## src/rtl/tracer_pkg.sv

```systemverilog
// Shared encodings and helpers for the column tracer.
package tracer_pkg;

    localparam logic [1:0] MODE_RECIP = 2'd0;
    localparam logic [1:0] MODE_ANIM  = 2'd1;
    localparam logic [1:0] MODE_DEBUG = 2'd2;
    localparam logic [1:0] MODE_RSVD  = 2'd3;

    typedef enum logic [1:0] {
        StIdle,
        StLoad,
        StDivide,
        StOutput
    } state_e;

    // Clamp a raw height into 1..ceiling; zero means "too far away" and maps to 1.
    function automatic logic [31:0] clamp_height(input logic [31:0] value,
                                                 input logic [31:0] ceiling);
        logic [31:0] result;
        if (value == 32'd0) begin
            result = 32'd1;
        end else if (value > ceiling) begin
            result = ceiling;
        end else begin
            result = value;
        end
        return result;
    endfunction

endpackage

```

## src/rtl/restoring_divider.sv

```systemverilog
// Radix-2 restoring divider with a fixed DIV_W-cycle start-to-done latency.
// The first step is taken on the start cycle directly from the input operands.
module restoring_divider #(
    parameter int unsigned DIV_W = 16
) (
    input  logic             clk,
    input  logic             reset,
    input  logic             start_i,
    input  logic [DIV_W-1:0] dividend_i,
    input  logic [DIV_W-1:0] divisor_i,
    output logic [DIV_W-1:0] quotient_o,
    output logic [DIV_W-1:0] remainder_o,
    output logic             done_o
);

    localparam int unsigned CntW = $clog2(DIV_W + 1);

    logic [DIV_W-1:0] rem_q, quo_q, dvs_q;
    logic [CntW-1:0]  cnt_q;
    logic             done_q;

    logic [DIV_W-1:0] src_rem, src_quo, src_dvs;
    logic [DIV_W-1:0] step_rem, step_quo;
    logic [DIV_W:0]   trial, diff;

    // One restoring step, fed from the operands on start or from the working registers.
    always_comb begin
        src_rem  = start_i ? '0 : rem_q;
        src_quo  = start_i ? dividend_i : quo_q;
        src_dvs  = start_i ? divisor_i : dvs_q;
        trial    = {src_rem, src_quo[DIV_W-1]};
        diff     = trial - {1'b0, src_dvs};
        step_rem = trial[DIV_W-1:0];
        step_quo = {src_quo[DIV_W-2:0], 1'b0};
        if (trial >= {1'b0, src_dvs}) begin
            step_rem = diff[DIV_W-1:0];
            step_quo = {src_quo[DIV_W-2:0], 1'b1};
        end
    end

    // Working registers; done pulses the cycle after the final step.
    always_ff @(posedge clk) begin
        if (reset) begin
            rem_q  <= '0;
            quo_q  <= '0;
            dvs_q  <= '0;
            cnt_q  <= '0;
            done_q <= 1'b0;
        end else if (start_i) begin
            rem_q  <= step_rem;
            quo_q  <= step_quo;
            dvs_q  <= divisor_i;
            cnt_q  <= CntW'(DIV_W - 1);
            done_q <= 1'b0;
        end else if (cnt_q != '0) begin
            rem_q  <= step_rem;
            quo_q  <= step_quo;
            cnt_q  <= cnt_q - CntW'(1);
            done_q <= (cnt_q == CntW'(1));
        end else begin
            done_q <= 1'b0;
        end
    end

    assign quotient_o  = quo_q;
    assign remainder_o = rem_q;
    assign done_o      = done_q;

endmodule

```

## src/rtl/column_tracer.sv

```systemverilog
// Per-frame column tracer: walks every column, derives a wall height and side
// flag (by division or from a debug constant) and streams them out over valid/ready.
module column_tracer
    import tracer_pkg::*;
#(
    parameter int unsigned NUM_COLS = 640,
    parameter int unsigned COL_W    = 10,
    parameter int unsigned H_W      = 8,
    parameter int unsigned H_MAX    = 240,
    parameter int unsigned DIV_W    = 16,
    parameter int unsigned NUMER    = 240,
    parameter int unsigned CYC_W    = 20
) (
    input  logic             clk,
    input  logic             reset,
    input  logic             enable_i,
    input  logic             start_i,
    input  logic [1:0]       mode_i,
    input  logic [H_W-1:0]   debug_height_i,
    input  logic [7:0]       debug_frame_i,
    output logic             busy_o,
    output logic             done_o,
    output logic             out_valid_o,
    input  logic             out_ready_i,
    output logic [COL_W-1:0] out_column_o,
    output logic [H_W-1:0]   out_height_o,
    output logic             out_side_o,
    output logic [CYC_W-1:0] cycle_count_o
);

    state_e state_q, state_d;

    logic [COL_W-1:0] col_q, col_d;
    logic [1:0]       mode_q, mode_d;
    logic [7:0]       frame_q, frame_d;
    logic [H_W-1:0]   height_q, height_d;
    logic             side_q, side_d;
    logic             done_q, done_d;
    logic [CYC_W-1:0] cyc_q, cyc_d;

    logic             div_start, div_done;
    logic [DIV_W-1:0] div_quo, div_rem, divisor;
    logic [COL_W-1:0] anim_col;
    logic             last_col, busy;

    assign last_col = (col_q == COL_W'(NUM_COLS - 1));
    // Animated mode wraps the offset column within the column index space.
    assign anim_col = col_q + COL_W'(frame_q);
    assign divisor  = ((mode_q == MODE_ANIM) ? DIV_W'(anim_col) : DIV_W'(col_q)) + DIV_W'(1);

    restoring_divider #(
        .DIV_W(DIV_W)
    ) u_divider (
        .clk        (clk),
        .reset      (reset),
        .start_i    (div_start),
        .dividend_i (DIV_W'(NUMER)),
        .divisor_i  (divisor),
        .quotient_o (div_quo),
        .remainder_o(div_rem),
        .done_o     (div_done)
    );

    // FSM state register.
    always_ff @(posedge clk) begin
        if (reset) begin
            state_q <= StIdle;
        end else begin
            state_q <= state_d;
        end
    end

    // FSM next-state logic; dropping enable aborts from any state.
    always_comb begin
        state_d = state_q;
        if (!enable_i) begin
            state_d = StIdle;
        end else begin
            unique case (state_q)
                StIdle:   if (start_i) state_d = StLoad;
                StLoad:   state_d = (mode_q == MODE_DEBUG) ? StOutput : StDivide;
                StDivide: if (div_done) state_d = StOutput;
                StOutput: if (out_ready_i) state_d = last_col ? StIdle : StLoad;
                default:  state_d = StIdle;
            endcase
        end
    end

    // FSM outputs.
    always_comb begin
        busy        = (state_q != StIdle);
        out_valid_o = (state_q == StOutput);
        div_start   = (state_q == StLoad) && (mode_q != MODE_DEBUG);
    end

    // Datapath next-state: frame latches, column walk, result capture, profiler.
    always_comb begin
        col_d    = col_q;
        mode_d   = mode_q;
        frame_d  = frame_q;
        height_d = height_q;
        side_d   = side_q;
        done_d   = 1'b0;
        cyc_d    = (busy && !(&cyc_q)) ? cyc_q + CYC_W'(1) : cyc_q;
        if (!enable_i) begin
            col_d    = '0;
            height_d = '0;
            side_d   = 1'b0;
        end else begin
            unique case (state_q)
                StIdle: begin
                    if (start_i) begin
                        mode_d  = mode_i;
                        frame_d = debug_frame_i;
                        col_d   = '0;
                        cyc_d   = '0;
                    end
                end
                StLoad: begin
                    if (mode_q == MODE_DEBUG) begin
                        height_d = H_W'(clamp_height(32'(debug_height_i), 32'(H_MAX)));
                        side_d   = col_q[0];
                    end
                end
                StDivide: begin
                    if (div_done) begin
                        height_d = H_W'(clamp_height(32'(div_quo), 32'(H_MAX)));
                        side_d   = (div_rem == '0);
                    end
                end
                StOutput: begin
                    if (out_ready_i) begin
                        if (last_col) begin
                            col_d    = '0;
                            height_d = '0;
                            side_d   = 1'b0;
                            done_d   = 1'b1;
                        end else begin
                            col_d = col_q + COL_W'(1);
                        end
                    end
                end
                default: ;
            endcase
        end
    end

    // Datapath registers; cycle_count is cleared only by reset or a new frame.
    always_ff @(posedge clk) begin
        if (reset) begin
            col_q    <= '0;
            mode_q   <= MODE_RECIP;
            frame_q  <= '0;
            height_q <= '0;
            side_q   <= 1'b0;
            done_q   <= 1'b0;
            cyc_q    <= '0;
        end else begin
            col_q    <= col_d;
            mode_q   <= mode_d;
            frame_q  <= frame_d;
            height_q <= height_d;
            side_q   <= side_d;
            done_q   <= done_d;
            cyc_q    <= cyc_d;
        end
    end

    assign busy_o        = busy;
    assign done_o        = done_q;
    assign out_column_o  = col_q;
    assign out_height_o  = height_q;
    assign out_side_o    = side_q;
    assign cycle_count_o = cyc_q;

endmodule

```

## config.mk

```make
export PLATFORM = asap7
export DESIGN_NAME = column_tracer
export DESIGN_NICKNAME = d
export VERILOG_FILES = /design/src/rtl/tracer_pkg.sv /design/src/rtl/restoring_divider.sv /design/src/rtl/column_tracer.sv
export SDC_FILE = /design/constraint.sdc
export NUM_CORES = 1
export LEC_CHECK = 0
export ABC_CLOCK_PERIOD_IN_PS = 2130
export BUFFER_PORTS_ARGS = -buffer_cell BUFx2_ASAP7_75t_R
export CORE_MARGIN = 1
export CORE_UTILIZATION = 40
export CORNER = WC
export CTS_CLUSTER_SIZE = 10
export DETAILED_ROUTE_END_ITERATION = 6
export GPL_TIMING_DRIVEN = 0
export PLACE_DENSITY = 0.55
export SLEW_MARGIN = 20
export SYNTH_ARGS = -nofsm -noshare
export SYNTH_HDL_FRONTEND = slang
export SYNTH_SLANG_ARGS = --single-unit
```

## constraint.sdc

```tcl
# times in ps, capacitances in fF
create_clock -name clk -period 2130 [get_ports clk]
set_input_delay 213 -clock clk [delete_from_list [all_inputs] [get_ports clk]]
set_output_delay 213 -clock clk [all_outputs]
set_load 5 [all_outputs]
```

# After elaboration in Yosys (flattened, before gate mapping)
# Cells that the tools add are included.
[op_classes]
addsub = 6
n_bitwise = 4
n_mux = 41
eq_ne = 13
order_cmp = 3
n_reduce_logical = 21
[op_table]
columns = ["cell", "n"]
rows = [
  ["$mux 16", 8],
  ["$mux 20", 4],
  ["$mux 8", 8],
  ["$mux 10", 4],
  ["$logic_not 16->1", 2],
  ["$pmux 8 s3", 1],
  ["$add 20x1->20 const B", 1],
  ["$pmux 10 s2", 1],
  ["$reduce_and 20->1", 1],
  ["$ge 17x16->1", 1],
  ["$gt 16x8->1 const B", 1],
  ["$sub 16x16->16", 1],
  ["$add 10x1->11 const B", 1],
  ["$add 10x1->10 const B", 1],
  ["$add 10x8->10", 1],
  ["$eq 10x10->1 const B", 1],
  ["$reduce_and 3->1", 3],
  ["$gt 8x8->1 const B", 1],
  ["$logic_not 8->1", 1],
  ["$mux 1", 8],
  ["$mux 4", 2],
  ["$pmux 2 s4", 1],
  ["$eq 2x2->1 const B", 3],
  ["$mux 2", 3],
  ["other kinds (17)", 29],
]
[totals]
output_inout_bits = 42
regBits = 106
inputBits = 23
elab_cells = 102

# Depth between registers and ports, before layout
# Gate-level depths: netlist of the first run.
[depth]
word_depth = 8
mapped_depth = 20
ltp_nobuf = 17

# By module
# From an unflattened synthesis of the first run, not the netlist that was laid out.
[hier_totals]
hier_cells = 910
area_unflattened_um2 = 109.860
[by_module_without_submodules]
columns = ["mod", "cells_per_inst", "area_each_um2", "seq_area_each_um2", "instances"]
rows = [
  ["column_tracer", 464, 55.244, 15.163, 1],
  ["restoring_divider", 446, 54.617, 15.746, 1],
]

# Least setup slack after synthesis of the first run
# No wires, ideal clock.
[synth_path]
kind = "reg2reg"
start = "register col_q[0] (netlist: out_column_o[0])"
end = "register u_divider.rem_q[14] (netlist: u_divider.remainder_o[14])"
arrival_ps = 1051.3
path_buffers = 3
setup_slack_ps = 1070.8
required_time_ps = 2122.1
synth_period_minus_slack_ps = 1059.2
path_stages_with_launch = 20
setup_time_ps = 7.9
path_cell_list = "DFFHQNx1 -> BUFx4f -> OR2x2 -> INVx1 -> FAx1 -> OR4x1 -> AO211x2 -> OR5x1 -> OR4x1 -> BUFx6f -> OR3x1 -> XNOR2x1 -> AOI211x1 -> AOI211x1 -> OR3x2 -> AND2x4 -> OR4x1 -> OA211x2 -> OA211x2 -> BUFx6f"
[synth_between]
elab_chain_cells = 8
word_cells_on_any_way = 9
cone_classes = "3 x add/sub; 1 x order compare; 5 x mux"
[synth_rtl]
columns = ["item", "line", "source"]
rows = [
  ["from (decl)", "column_tracer.sv:33", "logic [COL_W-1:0] col_q, col_d;"],
  ["from (signal assigned)", "column_tracer.sv:159", "col_q <= col_d;"],
  ["$add 10x8->10", "column_tracer.sv:48", "assign anim_col = col_q + COL_W'(frame_q);"],
  ["$mux 10 *", "column_tracer.sv:49", "assign divisor = ((mode_q == MODE_ANIM) ? DIV_W'(anim_col) : DIV_W'(col_q)) + DIV_W'(1);"],
  ["$add 10x1->11 *", "column_tracer.sv:49", ""],
  ["$mux 16 *", "restoring_divider.sv:30", "src_dvs = start_i ? divisor_i : dvs_q;"],
  ["$sub 16x16->16 or $ge 17x16->1 (tied branches)", "restoring_divider.sv:32, restoring_divider.sv:35", ""],
  ["$mux 16 *", "restoring_divider.sv:35", "if (trial >= {1'b0, src_dvs}) begin"],
  ["$mux 16", "restoring_divider.sv:55", "end else if (cnt_q != '0) begin"],
  ["$mux 16 *", "restoring_divider.sv:49", "end else if (start_i) begin"],
  ["to (signal assigned)", "restoring_divider.sv:50", "rem_q <= step_rem;"],
  ["to (signal assigned)", "restoring_divider.sv:56", "rem_q <= step_rem;"],
  ["to (decl)", "restoring_divider.sv:18", "logic [DIV_W-1:0] rem_q, quo_q, dvs_q;"],
]
# Mark *: on every way between the ends. The rest lies on a longest branch, timed or not. The select of a mux whose other input is x is not followed.
# A chain may end at the register's enable or synchronous reset.

# Worst setup path after layout of the first run
[layout_path]
start = "register col_q[0] (netlist: out_column_o[0])"
end = "register u_divider.rem_q[12] (netlist: u_divider.remainder_o[12])"
# Same word-level chain as after synthesis.

==> results.py, run 1 <==
metrics = {
    "global_routing": {
        "grt_pass1_wl_um": 3855,
        "grt.overflow.total": 0,
        "grt_max_degree": 20,
        "grt_pass1_vias": 7406,
        "grt_util_all_layers_pct": 8.735,
    },
    "timing": {
        "hold_viol_final": 0,
        "setup-tns-final_ps": 0,
        "slew_headroom_pct": 57.26,
        "skew_ps": 10.37,
        "setup_slack_ps": 968.3,
        "max_freq_mhz": 860.8,
        "rsz0062_at_grt": "no",
        "period_needed_ps": 1162,
        "setup_viol": 0,
        "fin_crit_sh_pct": 54.54,
        "slew_violations": 0,
        "tightest_slew_ps": 136.8,
    },
    "worst_setup_path": {
        "worstPathRequired_ps": 2213,
        "reg2reg_to": "u_divider.remainder_o[12]",
        "r2r_cells": 19,
        "endpoint_kind": "flip-flop",
        "path_max_fanout": 10,
        "crit_path_start_kind": "flip-flop",
        "r2r-start": "out_column_o[0]",
        "critPathKind": "reg2reg",
        "worstPathArrival_ps": 1244,
        "rrSetupSlack_ps": 968,
    },
    "flow_run": {
        "cap_violations": 0,
    },
    "routing": {
        "avgViaCountPerCell": 7.461,
        "num_vias": 8304,
        "totalWireLength_um": 2521,
        "drt_iter0_markers": 230,
        "ant_nets": 0,
        "wl_per_cell_um": 2.265,
        "route.layer.m2.wl_um": 1108,
        "wl_m3_um": 1231,
        "m4_wirelength_um": 127,
        "drc": 0,
        "first_pass_iters": 4,
    },
    "synth": {
        "ys_warn_count": 1,
        "yosys.area_share.simple_pct": 27.90,
        "avgSynthCellArea_um2": 0.1205,
        "async_flop_share_pct": 0,
        "synth-compound-area-share_pct": 25.86,
        "syn_inst": 912,
        "synth.ff_latch_count": 106,
        "synth.distinct_cells": 47,
        "netlist_area_um2": 109.9,
        "syn-num-nets": 936,
        "synth-xor-area-share_pct": 6.578,
        "synthAdderAreaFrac_pct": 1.499,
        "synth-seq-area-share_pct": 28.12,
        "synth_comb_area_leader": "simple AND/OR/NAND/NOR gates",
        "ys.flop_type": "DFFHQNx1",
    },
    "outcome": {
        "outcome": "finished clean",
    },
    "placed_design": {
        "placed_cell_area_um2": 118.1,
        "io_buffers": 63,
        "dp_slack_ps": 984.7,
        "hpwl_um": 1897,
        "place_congestion": 0.5670,
    },
    "power_and_ir_drop": {
        "p_leak_nw": 1551,
        "power.density_nw_per_um2": 1565,
        "irDropWorstVdd_mv": 0.8322,
    },
    "die": {
        "dieArea_um2": 345.1,
        "die_w_um": 18.58,
        "core_um2": 272.2,
        "num_rows": 61,
        "dieHeight_um": 18.58,
        "initial_utilization_pct": 40.39,
        "io_pins": 65,
    },
    "hold_path": {
        "hold_end": "u_divider.cnt_q[4]",
        "worstHoldStart": "u_divider.cnt_q[4]",
        "holdPathStages": 1,
        "hp-class": "reg2reg",
    },
    "clock_tree": {
        "cts.sink_count": 106,
        "numCtsBuffers": 9,
        "cts-root-buf": "BUFx4",
        "cts_tree": "built",
        "cts_buffer_depth": 2,
        "post_cts_resized": 0,
        "cts_hold_buf": 0,
        "cts.clk_slew.worst_paths_ps": 54,
        "post-cts-setup-buffers": 0,
        "clk_latency_ps": 103,
        "htreeDepth": 3,
    },
    "final_layout": {
        "nNetsFinal": 1010,
        "diodes": 0,
        "final_area_um2": 120.3,
        "final_layout_size_suffix_gt1_share_pct": 39.66,
        "syn_to_final_growth_pct": 9.403,
    },
}
==> flip-flops by register name, indices dropped and copies added (netlist names), 5 cells and up <==
name / count
u_divider.dvs_q: 16
out_height_o: 8
u_divider.cnt_q: 5
u_divider.quotient_o: 16
u_divider.remainder_o: 16
frame_q: 8
out_column_o: 10
cycle_count_o: 20
==> critical path: stages, from the launching register on <==
cell	delay, ps
DFFHQNx1	98
BUFx4f	47
OR2x2	42
INVx1	20
FAx1	113
OR4x1	82
AO211x2	55
OR5x1	74
OR4x1	68
BUFx6f	35
OR3x1	56
XNOR2x1	46
AOI211x1	46
AOI211x1	46
OR3x2	80
NAND2x2	51
BUFx2	69
AND3x1	47
OA21x2	31
OA21x2	30
==> cell families after synthesis <==
group / after synthesis
AO/OA/AOI/OAI: 234
XOR/XNOR: 45
adder cells (fa/ha/maj): 12
buffers and inverters: 184
flip-flops: 106
AND/OR/NAND/NOR: 331
==> power by group <==
| part | switching (W) | total (W) | internal (W) | leakage [nW] |
|---|---|---|---|---|
| registers | 0.00000549 | 0.0000616 | 0.0000559 | 278 |
| logic | 0.0000456 | 0.0000991 | 0.0000523 | 1240 |
| clock network | 0.0000182 | 0.0000275 | 0.00000933 | 31.2 |
| total | 0.0000692 | 0.000188 | 0.000117 | 1550 |
==> Yosys cell counts, types with 9 or more instances <==
library cell	count	area, um2
AO21x1	62	5.424
OA21x2	28	2.858
NOR2x1	26	2.274
XNOR2x2	34	5.453
AO221x1	17	2.479
OR5x1	9	1.050
AND4x1	19	1.939
OR4x1	16	1.633
BUFx2	78	5.686
MAJx2	11	1.443
AOI21x1	23	2.683
XOR2x2	10	1.604
OAI21x1	10	1.166
DFFHQNx1	106	30.91
AND2x2	51	4.461
OA211x2	47	5.482
OR3x1	42	3.674
INVx1	95	4.155
NAND2x1	64	5.599
AOI211x1	10	1.750
AND3x1	64	5.599
OR2x2	19	1.662
==> stage by stage <==
step           cells  total power [W]  util [%]  hold WS [ps]
4_1_cts         1113        0.0001885     44.19         83.69
3_3_place_gp    1097        0.0001624     43.39         81.76
3_5_place_dp    1097        0.0001624     43.39         82.10
6_report        1113        0.0001882     44.19         83.39
2_1_floorplan    912        0.0001498         -         77.34
5_1_grt         1113        0.0001946     44.19         86.87
==> cell type report <==
type                    instances  area (um2)
inverters                      96       4.214
plain buffers                  88       6.823
clock buffers                  10       1.123
flip-flops and latches        106       30.91
multi-input cells             622       67.99
fillers                      1478       151.9
well taps                     122       3.558
clock inverters                 6       1.064
repair buffers                 63       4.593
==> worst max path at each step <==
stage                    startpoint                   endpoint  slack, ps
floorplan           out_column_o[0]  u_divider.remainder_o[14]       1071
global placement    out_column_o[0]  u_divider.remainder_o[12]        985
detailed placement  out_column_o[0]  u_divider.remainder_o[12]        985
CTS                 out_column_o[0]  u_divider.remainder_o[12]        976
global route        out_column_o[0]  u_divider.remainder_o[12]        932
finish              out_column_o[0]  u_divider.remainder_o[12]        968
==> layer usage <==
metal | vias up | GRT usage [%] | part of all wire [%]
M1 | 3324 | - | -
M2 | 4626 | 21.35 | 44
M3 | 296 | 17.83 | 49
M4 | 58 | 1.614 | 5.0
M5 | 0 | 1.561 | 2.1
M6 | 0 | 0 | 0
M7 | - | 0 | 0
==> cells in the final DEF, fill, tap and decap left out, drive strengths merged, types with 5 or more instances in the layout <==
| master | count |
|---|---|
| AND2 | 52 |
| AND3 | 64 |
| AND4 | 20 |
| AND5 | 8 |
| AO21 | 62 |
| AO211 | 5 |
| AO221 | 17 |
| AO32 | 8 |
| AOI21 | 23 |
| AOI211 | 10 |
| BUF | 161 |
| DFFHQN | 106 |
| INV | 100 |
| MAJ | 11 |
| NAND2 | 65 |
| NOR2 | 26 |
| NOR3 | 5 |
| OA21 | 28 |
| OA211 | 47 |
| OA31 | 5 |
| OAI21 | 10 |
| OR2 | 20 |
| OR3 | 44 |
| OR4 | 16 |
| OR5 | 9 |
| XNOR2 | 35 |
| XOR2 | 10 |
Power figures use the tool's default switching activity.
==> run 2, diff against run 1 <==
- ABC_CLOCK_PERIOD_IN_PS: 2130 -> 1030
- PLACE_DENSITY: 0.55 -> 0.57
- clock period: 2130 -> 1030 ps (I/O delays scaled with it)
==> results.py, run 2 (synthesized netlist as in run 1, its figures left out) <==
metrics = {
    "timing": {
        "max_freq_mhz": 989.1,
        "skew_ps": 11.13,
        "setup_slack_ps": 19.02,
        "period_needed_ps": 1011,
        "setup_viol": 0,
        "holdWs_ps": 33.91,
        "tightest_slew_ps": 137.9,
        "rsz0062_at_grt": "yes",
        "hold_viol_final": 0,
        "slew_headroom_pct": 56.92,
        "slew_violations": 0,
        "fin_crit_sh_pct": 98.15,
        "setup-tns-final_ps": 0,
    },
    "die": {
        "dieHeight_um": 18.58,
        "io_pins": 65,
        "num_rows": 61,
        "initial_utilization_pct": 40.39,
        "die_w_um": 18.58,
        "core_um2": 272.2,
        "dieArea_um2": 345.1,
    },
    "placed_design": {
        "io_buffers": 63,
        "place_congestion": 0.5682,
        "dp_slack_ps": -89.25,
        "hpwl_um": 1883,
    },
    "clock_tree": {
        "cts.clk_slew.worst_paths_ps": 57,
        "cts_buffer_depth": 2,
        "htreeDepth": 3,
        "cts_hold_buf": 0,
        "cts_tree": "built",
        "clk_latency_ps": 105,
        "numCtsBuffers": 9,
        "cts.sink_count": 106,
        "cts-root-buf": "BUFx4",
    },
    "final_layout": {
        "fill_cells": 1484,
        "mostFrequentLayoutCells": "BUFx2, DFFHQNx1, INVx1",
        "multi_input_area_um2": 68.00,
        "final_common_cell": "BUFx2",
        "syn_to_final_growth_pct": 11.87,
        "largest_reg_flops": 20,
        "nNetsFinal": 1040,
        "seq_area_um2": 30.91,
        "final_layout_size_suffix_gt1_share_pct": 41.72,
        "diodes": 0,
    },
    "global_routing": {
        "grt_max_degree": 21,
        "grt_util_m2_pct": 21.15,
        "grt_pass1_wl_um": 3904,
        "grt_util_all_layers_pct": 8.852,
        "grt.overflow.total": 0,
        "grt_pass1_vias": 7655,
        "grtUsagem3_pct": 18.40,
        "top_usage_layer": "M2",
        "grt_use_m4_pct": 1.750,
    },
    "worst_setup_path": {
        "path_cells": "OR2x2, INVx2, FAx1, OR4x1, AO211x2, OR5x1, OR4x1, BUFx6f, OR3x1, XNOR2x1, AOI211x1, AOI211x1, OR3x2, BUFx3, AO21x1, XNOR2x2, AO32x1, AND2x2",
        "critPathLaunch": "out_column_o[0]",
        "worstPathArrival_ps": 1092,
        "r2r-start": "out_column_o[0]",
        "worstPathRequired_ps": 1111,
        "slowest_delay_ps": 103,
        "critPathKind": "reg2reg",
        "cp_slowest_cell": "FAx1",
        "rrSetupSlack_ps": 19,
        "path_max_fanout": 6,
        "crit_path_start_kind": "flip-flop",
        "endpoint_kind": "flip-flop",
    },
    "routing": {
        "wl_per_cell_um": 2.225,
        "totalWireLength_um": 2543,
        "ant_nets": 0,
        "num_vias": 8596,
        "avgViaCountPerCell": 7.521,
        "first_pass_iters": 4,
        "drt_iter0_markers": 224,
        "drc": 0,
    },
    "flow_run": {
        "cap_violations": 0,
    },
    "power_and_ir_drop": {
        "power_frac_comb_pct": 55.4,
        "irDropWorstVdd_mv": 2.538,
        "power.density_nw_per_um2": 3326,
        "p_leak_nw": 1597,
        "p_sw_w": 0.0001489,
        "pwr-share-seq_pct": 31.1,
        "swShare_pct": 36.41,
        "clkPwrFrac_pct": 13.5,
        "intPower_w": 0.0002585,
    },
    "hold_path": {
        "hp-class": "in2reg",
        "worstHoldStart": "enable_i",
    },
    "outcome": {
        "outcome": "finished clean",
    },
}
==> run 2: repair_timing <==
item / CTS / global route
pin swaps: 10 / 28
resized for setup: 1 / 10
setup endpoints to repair: 17 / 13
cloned: 0 / 0
setup buffers: 18 / 17
==> run 2: metrics by stage <==
stage / std cells / instance area, um2 / utilization, % / total power [W]
finish: 1143 / 123.0 / 45.19 / 0.0004091
global route: 1143 / 123.0 / 45.19 / 0.0004233
CTS: 1131 / 121.8 / 44.77 / 0.0003958
detailed placement: 1097 / 118.2 / 43.42 / 0.0003345
global placement: 1097 / 118.2 / 43.42 / 0.0003342
floorplan: 912 / 110.0 / - / 0.0003087
==> run 2: path summary, 6_finish.rpt <==
check / to / depth (start not counted)
max: u_divider.remainder_o[8] / 18
max reg2reg: u_divider.remainder_o[8] / 18
min reg2reg: u_divider.cnt_q[4] / 1
min: out_column_o[4] / 3
==> run 2: per-layer routing <==
layer,share of wire (%),vias up,wire length [um]
M5,2.1,0,53
M4,6.4,55,164
M1,-,3385,-
M6,0,0,0
M3,49,376,1258
M2,42,4780,1067
M7,0,-,0
==> run 2: area by class of cell <==
cell class              instances  share of cell area, %
plain buffers                  83                  5.216
multi-input cells             622                  55.29
clock inverters                 7                  1.126
clock buffers                   9                 0.7469
well taps                     122                  2.893
repair buffers                 98                  6.141
flip-flops and latches        106                  25.13
inverters                      96                  3.450
==> run 2: power groups by stage <==
stage | Clock (W) | Combinational, W | Sequential, W
finish | 0.0000554 | 0.000227 | 0.000127
CTS | 0.0000566 | 0.000212 | 0.000127
detailed placement | 0 | 0.000203 | 0.000131
global placement | 0 | 0.000203 | 0.000132
global route | 0.0000592 | 0.000236 | 0.000128
floorplan | 0 | 0.000180 | 0.000129
==> run 2: worst max-delay path, delay by kind of cell, from the launching register on <==
kind | cells | cell delay, ps
buffers and inverters | 3 | 87
adder cells (fa/ha/maj) | 1 | 103
flip-flops | 1 | 99
XOR/XNOR | 2 | 86
AO/OA/AOI/OAI | 5 | 204
AND/OR/NAND/NOR | 7 | 408
==> run 3, diff against run 2 <==
- CORE_UTILIZATION: 40 -> 45
- PLACE_DENSITY: 0.57 -> 0.63
- SYNTH_HIERARCHICAL: not set -> 1
- SYNTH_MINIMUM_KEEP_SIZE: not set -> 0
==> results.py, run 3 <==
metrics = {
    "outcome": {
        "outcome": "finished clean",
    },
    "routing": {
        "first_pass_iters": 4,
        "drc": 0,
        "drt_iter0_markers": 204,
        "wl_per_cell_um": 1.982,
        "totalWireLength_um": 2258,
        "num_vias": 8094,
        "avgViaCountPerCell": 7.106,
        "ant_nets": 0,
    },
    "final_layout": {
        "seq_area_um2": 30.91,
        "mostFrequentLayoutCells": "BUFx2, DFFHQNx1, INVx1",
        "largest_reg_flops": 20,
        "fill_cells": 1320,
        "syn_to_final_growth_pct": 11.64,
        "final_common_cell": "BUFx2",
        "multi_input_area_um2": 67.74,
        "final_layout_size_suffix_gt1_share_pct": 43.80,
        "final_util_pct": 51.24,
        "nNetsFinal": 1044,
        "diodes": 0,
    },
    "timing": {
        "hold_viol_final": 0,
        "period_needed_ps": 1003,
        "skew_ps": 9.991,
        "slew_headroom_pct": 64.83,
        "rsz0062_at_grt": "no",
        "max_freq_mhz": 996.9,
        "setup-tns-final_ps": 0,
        "tightest_slew_ps": 112.5,
        "holdWs_ps": 39.85,
        "setup_viol": 0,
        "slew_violations": 0,
        "fin_crit_sh_pct": 97.39,
    },
    "synth": {
        "synth.most_common_cell": "DFFHQNx1",
        "yosys-top-cells-area": "DFFHQNx1, XNOR2x2, NAND2x1",
        "syn_inst": 910,
        "avgSynthCellArea_um2": 0.1207,
        "synth-seq-area-share_pct": 28.14,
        "netlist_top_cells_count": "DFFHQNx1, INVx1, NAND2x1",
        "yosys.area.top_type_share_pct": 28.14,
        "async_flop_share_pct": 0,
        "synth_top_cell_by_area": "DFFHQNx1",
        "synth.distinct_cells": 55,
        "ys_warn_count": 33,
        "synth.ff_latch_count": 106,
        "netlist_area_um2": 109.9,
        "ys.flop_type": "DFFHQNx1",
    },
    "clock_tree": {
        "cts_tree": "built",
        "htreeDepth": 3,
        "numCtsBuffers": 9,
        "cts_hold_buf": 0,
        "cts-root-buf": "BUFx4",
        "clk_latency_ps": 104,
        "cts.sink_count": 106,
        "cts_buffer_depth": 2,
        "cts.clk_slew.worst_paths_ps": 53,
    },
    "worst_setup_path": {
        "endpoint_kind": "flip-flop",
        "cp_common_cell": "OA21x2",
        "crit_path_start_kind": "flip-flop",
        "crit_buf_inv": 2,
        "r2r-start": "out_column_o[0]",
        "slowest_delay_ps": 96,
        "worstPathArrival_ps": 1082,
        "critPathKind": "reg2reg",
        "path_max_fanout": 9,
        "critPathLaunch": "out_column_o[0]",
        "cp_slowest_cell": "DFFHQNx1",
        "path_cells": "BUFx6f, NOR2x1, FAx1, XNOR2x2, OR4x1, OA211x2, OA21x2, AND5x1, XNOR2x2, NAND2x1, OA21x2, OA211x2, OA21x2, OA21x2, OR3x2, OR3x1, BUFx6f, OA222x2, NOR2x2",
        "worstPathRequired_ps": 1109,
        "path_delay_family": "compound AO/OA/AOI/OAI gates",
    },
    "die": {
        "io_pins": 65,
        "initial_utilization_pct": 45.90,
        "num_rows": 57,
        "core_um2": 239.3,
        "die_w_um": 17.62,
        "dieArea_um2": 310.6,
        "dieHeight_um": 17.62,
    },
    "power_and_ir_drop": {
        "irDropWorstVdd_mv": 1.632,
        "pwr-share-seq_pct": 28.5,
        "power_frac_comb_pct": 59.7,
        "p_sw_w": 0.0001804,
        "clkPwrFrac_pct": 11.8,
        "swShare_pct": 37.24,
        "power.density_nw_per_um2": 3950,
        "p_leak_nw": 1644,
        "intPower_w": 0.0003024,
    },
    "hold_path": {
        "worstHoldStart": "out_ready_i",
        "hp-class": "in2reg",
    },
    "global_routing": {
        "grt_max_degree": 22,
        "grt_util_all_layers_pct": 8.898,
        "grt_pass1_wl_um": 3569,
        "grt.overflow.total": 0,
        "grt_pass1_vias": 7323,
    },
    "placed_design": {
        "io_buffers": 64,
        "place_congestion": 0.5754,
        "hpwl_um": 1723,
    },
    "flow_run": {
        "cap_violations": 0,
    },
}
## run 3: what timing repair did
item	in CTS	in global routing
pin swaps	1	3
setup endpoints to repair	2	16
setup buffers	2	11
resized for setup	0	3
## run 3: area by class of cell
type | count | share of cell area, %
Tap cell | 114 | 2.710
Buffer | 71 | 5.504
Clock inverter | 7 | 1.534
Multi-Input combinational cell | 630 | 55.23
Timing Repair Buffer | 77 | 4.589
Tie cell | 24 | 0.8559
Clock buffer | 9 | 0.7489
Inverter | 101 | 3.626
Sequential cell | 106 | 25.20
## run 3: tightest hold or removal path, delay by kind of cell
kind | cells | cell delay, ps
simple gates | 1 | 11
buf+inv | 1 | 26
compound gates | 1 | 30
## run 3: logic make-up (layout without fill, tap and decap cells)
logic type / Yosys count / in the layout / synth area share (%)
buffers and inverters: 172 / 265 / 10.14
DFF: 106 / 106 / 28.14
other: 2 / 24 / 0.07963
xor gates and xnor gates: 55 / 55 / 8.056
AOI/OAI and AO/OA: 231 / 231 / 24.42
adders and majority gates: 10 / 10 / 1.261
and+or+nand+nor: 334 / 334 / 27.91
## run 3: power groups by stage
stage	Combinational, W	Sequential (W)	Clock [W]
5_1_grt	0.000302	0.000139	0.0000613
3_5_place_dp	0.000285	0.000142	0
3_3_place_gp	0.000285	0.000143	0
4_1_cts	0.000286	0.000138	0.0000584
2_1_floorplan	0.000257	0.000140	0
6_report	0.000289	0.000138	0.0000571
## run 3: worst paths after layout
| check | end | slack (ps) | cells past startpoint |
|---|---|---|---|
| max | u_divider/remainder_o[4] | 27 | 19 |
| min | state_q[0] | 40 | 3 |
| max reg2reg | u_divider/remainder_o[4] | 27 | 19 |
| min reg2reg | u_divider/cnt_q[4] | 78 | 1 |
## run 3: routing by layer
metal  GRT usage, %  wire [um]  share of wire (%)  up-vias
M1                -          -                  -     3301
M2            21.53        959                 42     4416
M3            18.02       1100                 49      336
M4            2.084        155                6.9       41
M5            1.508         42                1.9        0
M6                0          0                  0        0
M7                0          0                  0        -
## run 3: through the flow
stage	setup slack, ps	instances	instance area, um2	power, W
final	26.88	1139	122.6	0.0004844
after global routing	0.5231	1139	122.6	0.0005026
after CTS	2.591	1128	121.8	0.0004823
after detailed placement	6.137	1110	118.8	0.0004272
after global placement	5.864	1110	118.8	0.0004271
after floorplan	32.58	932	110.8	0.0003974
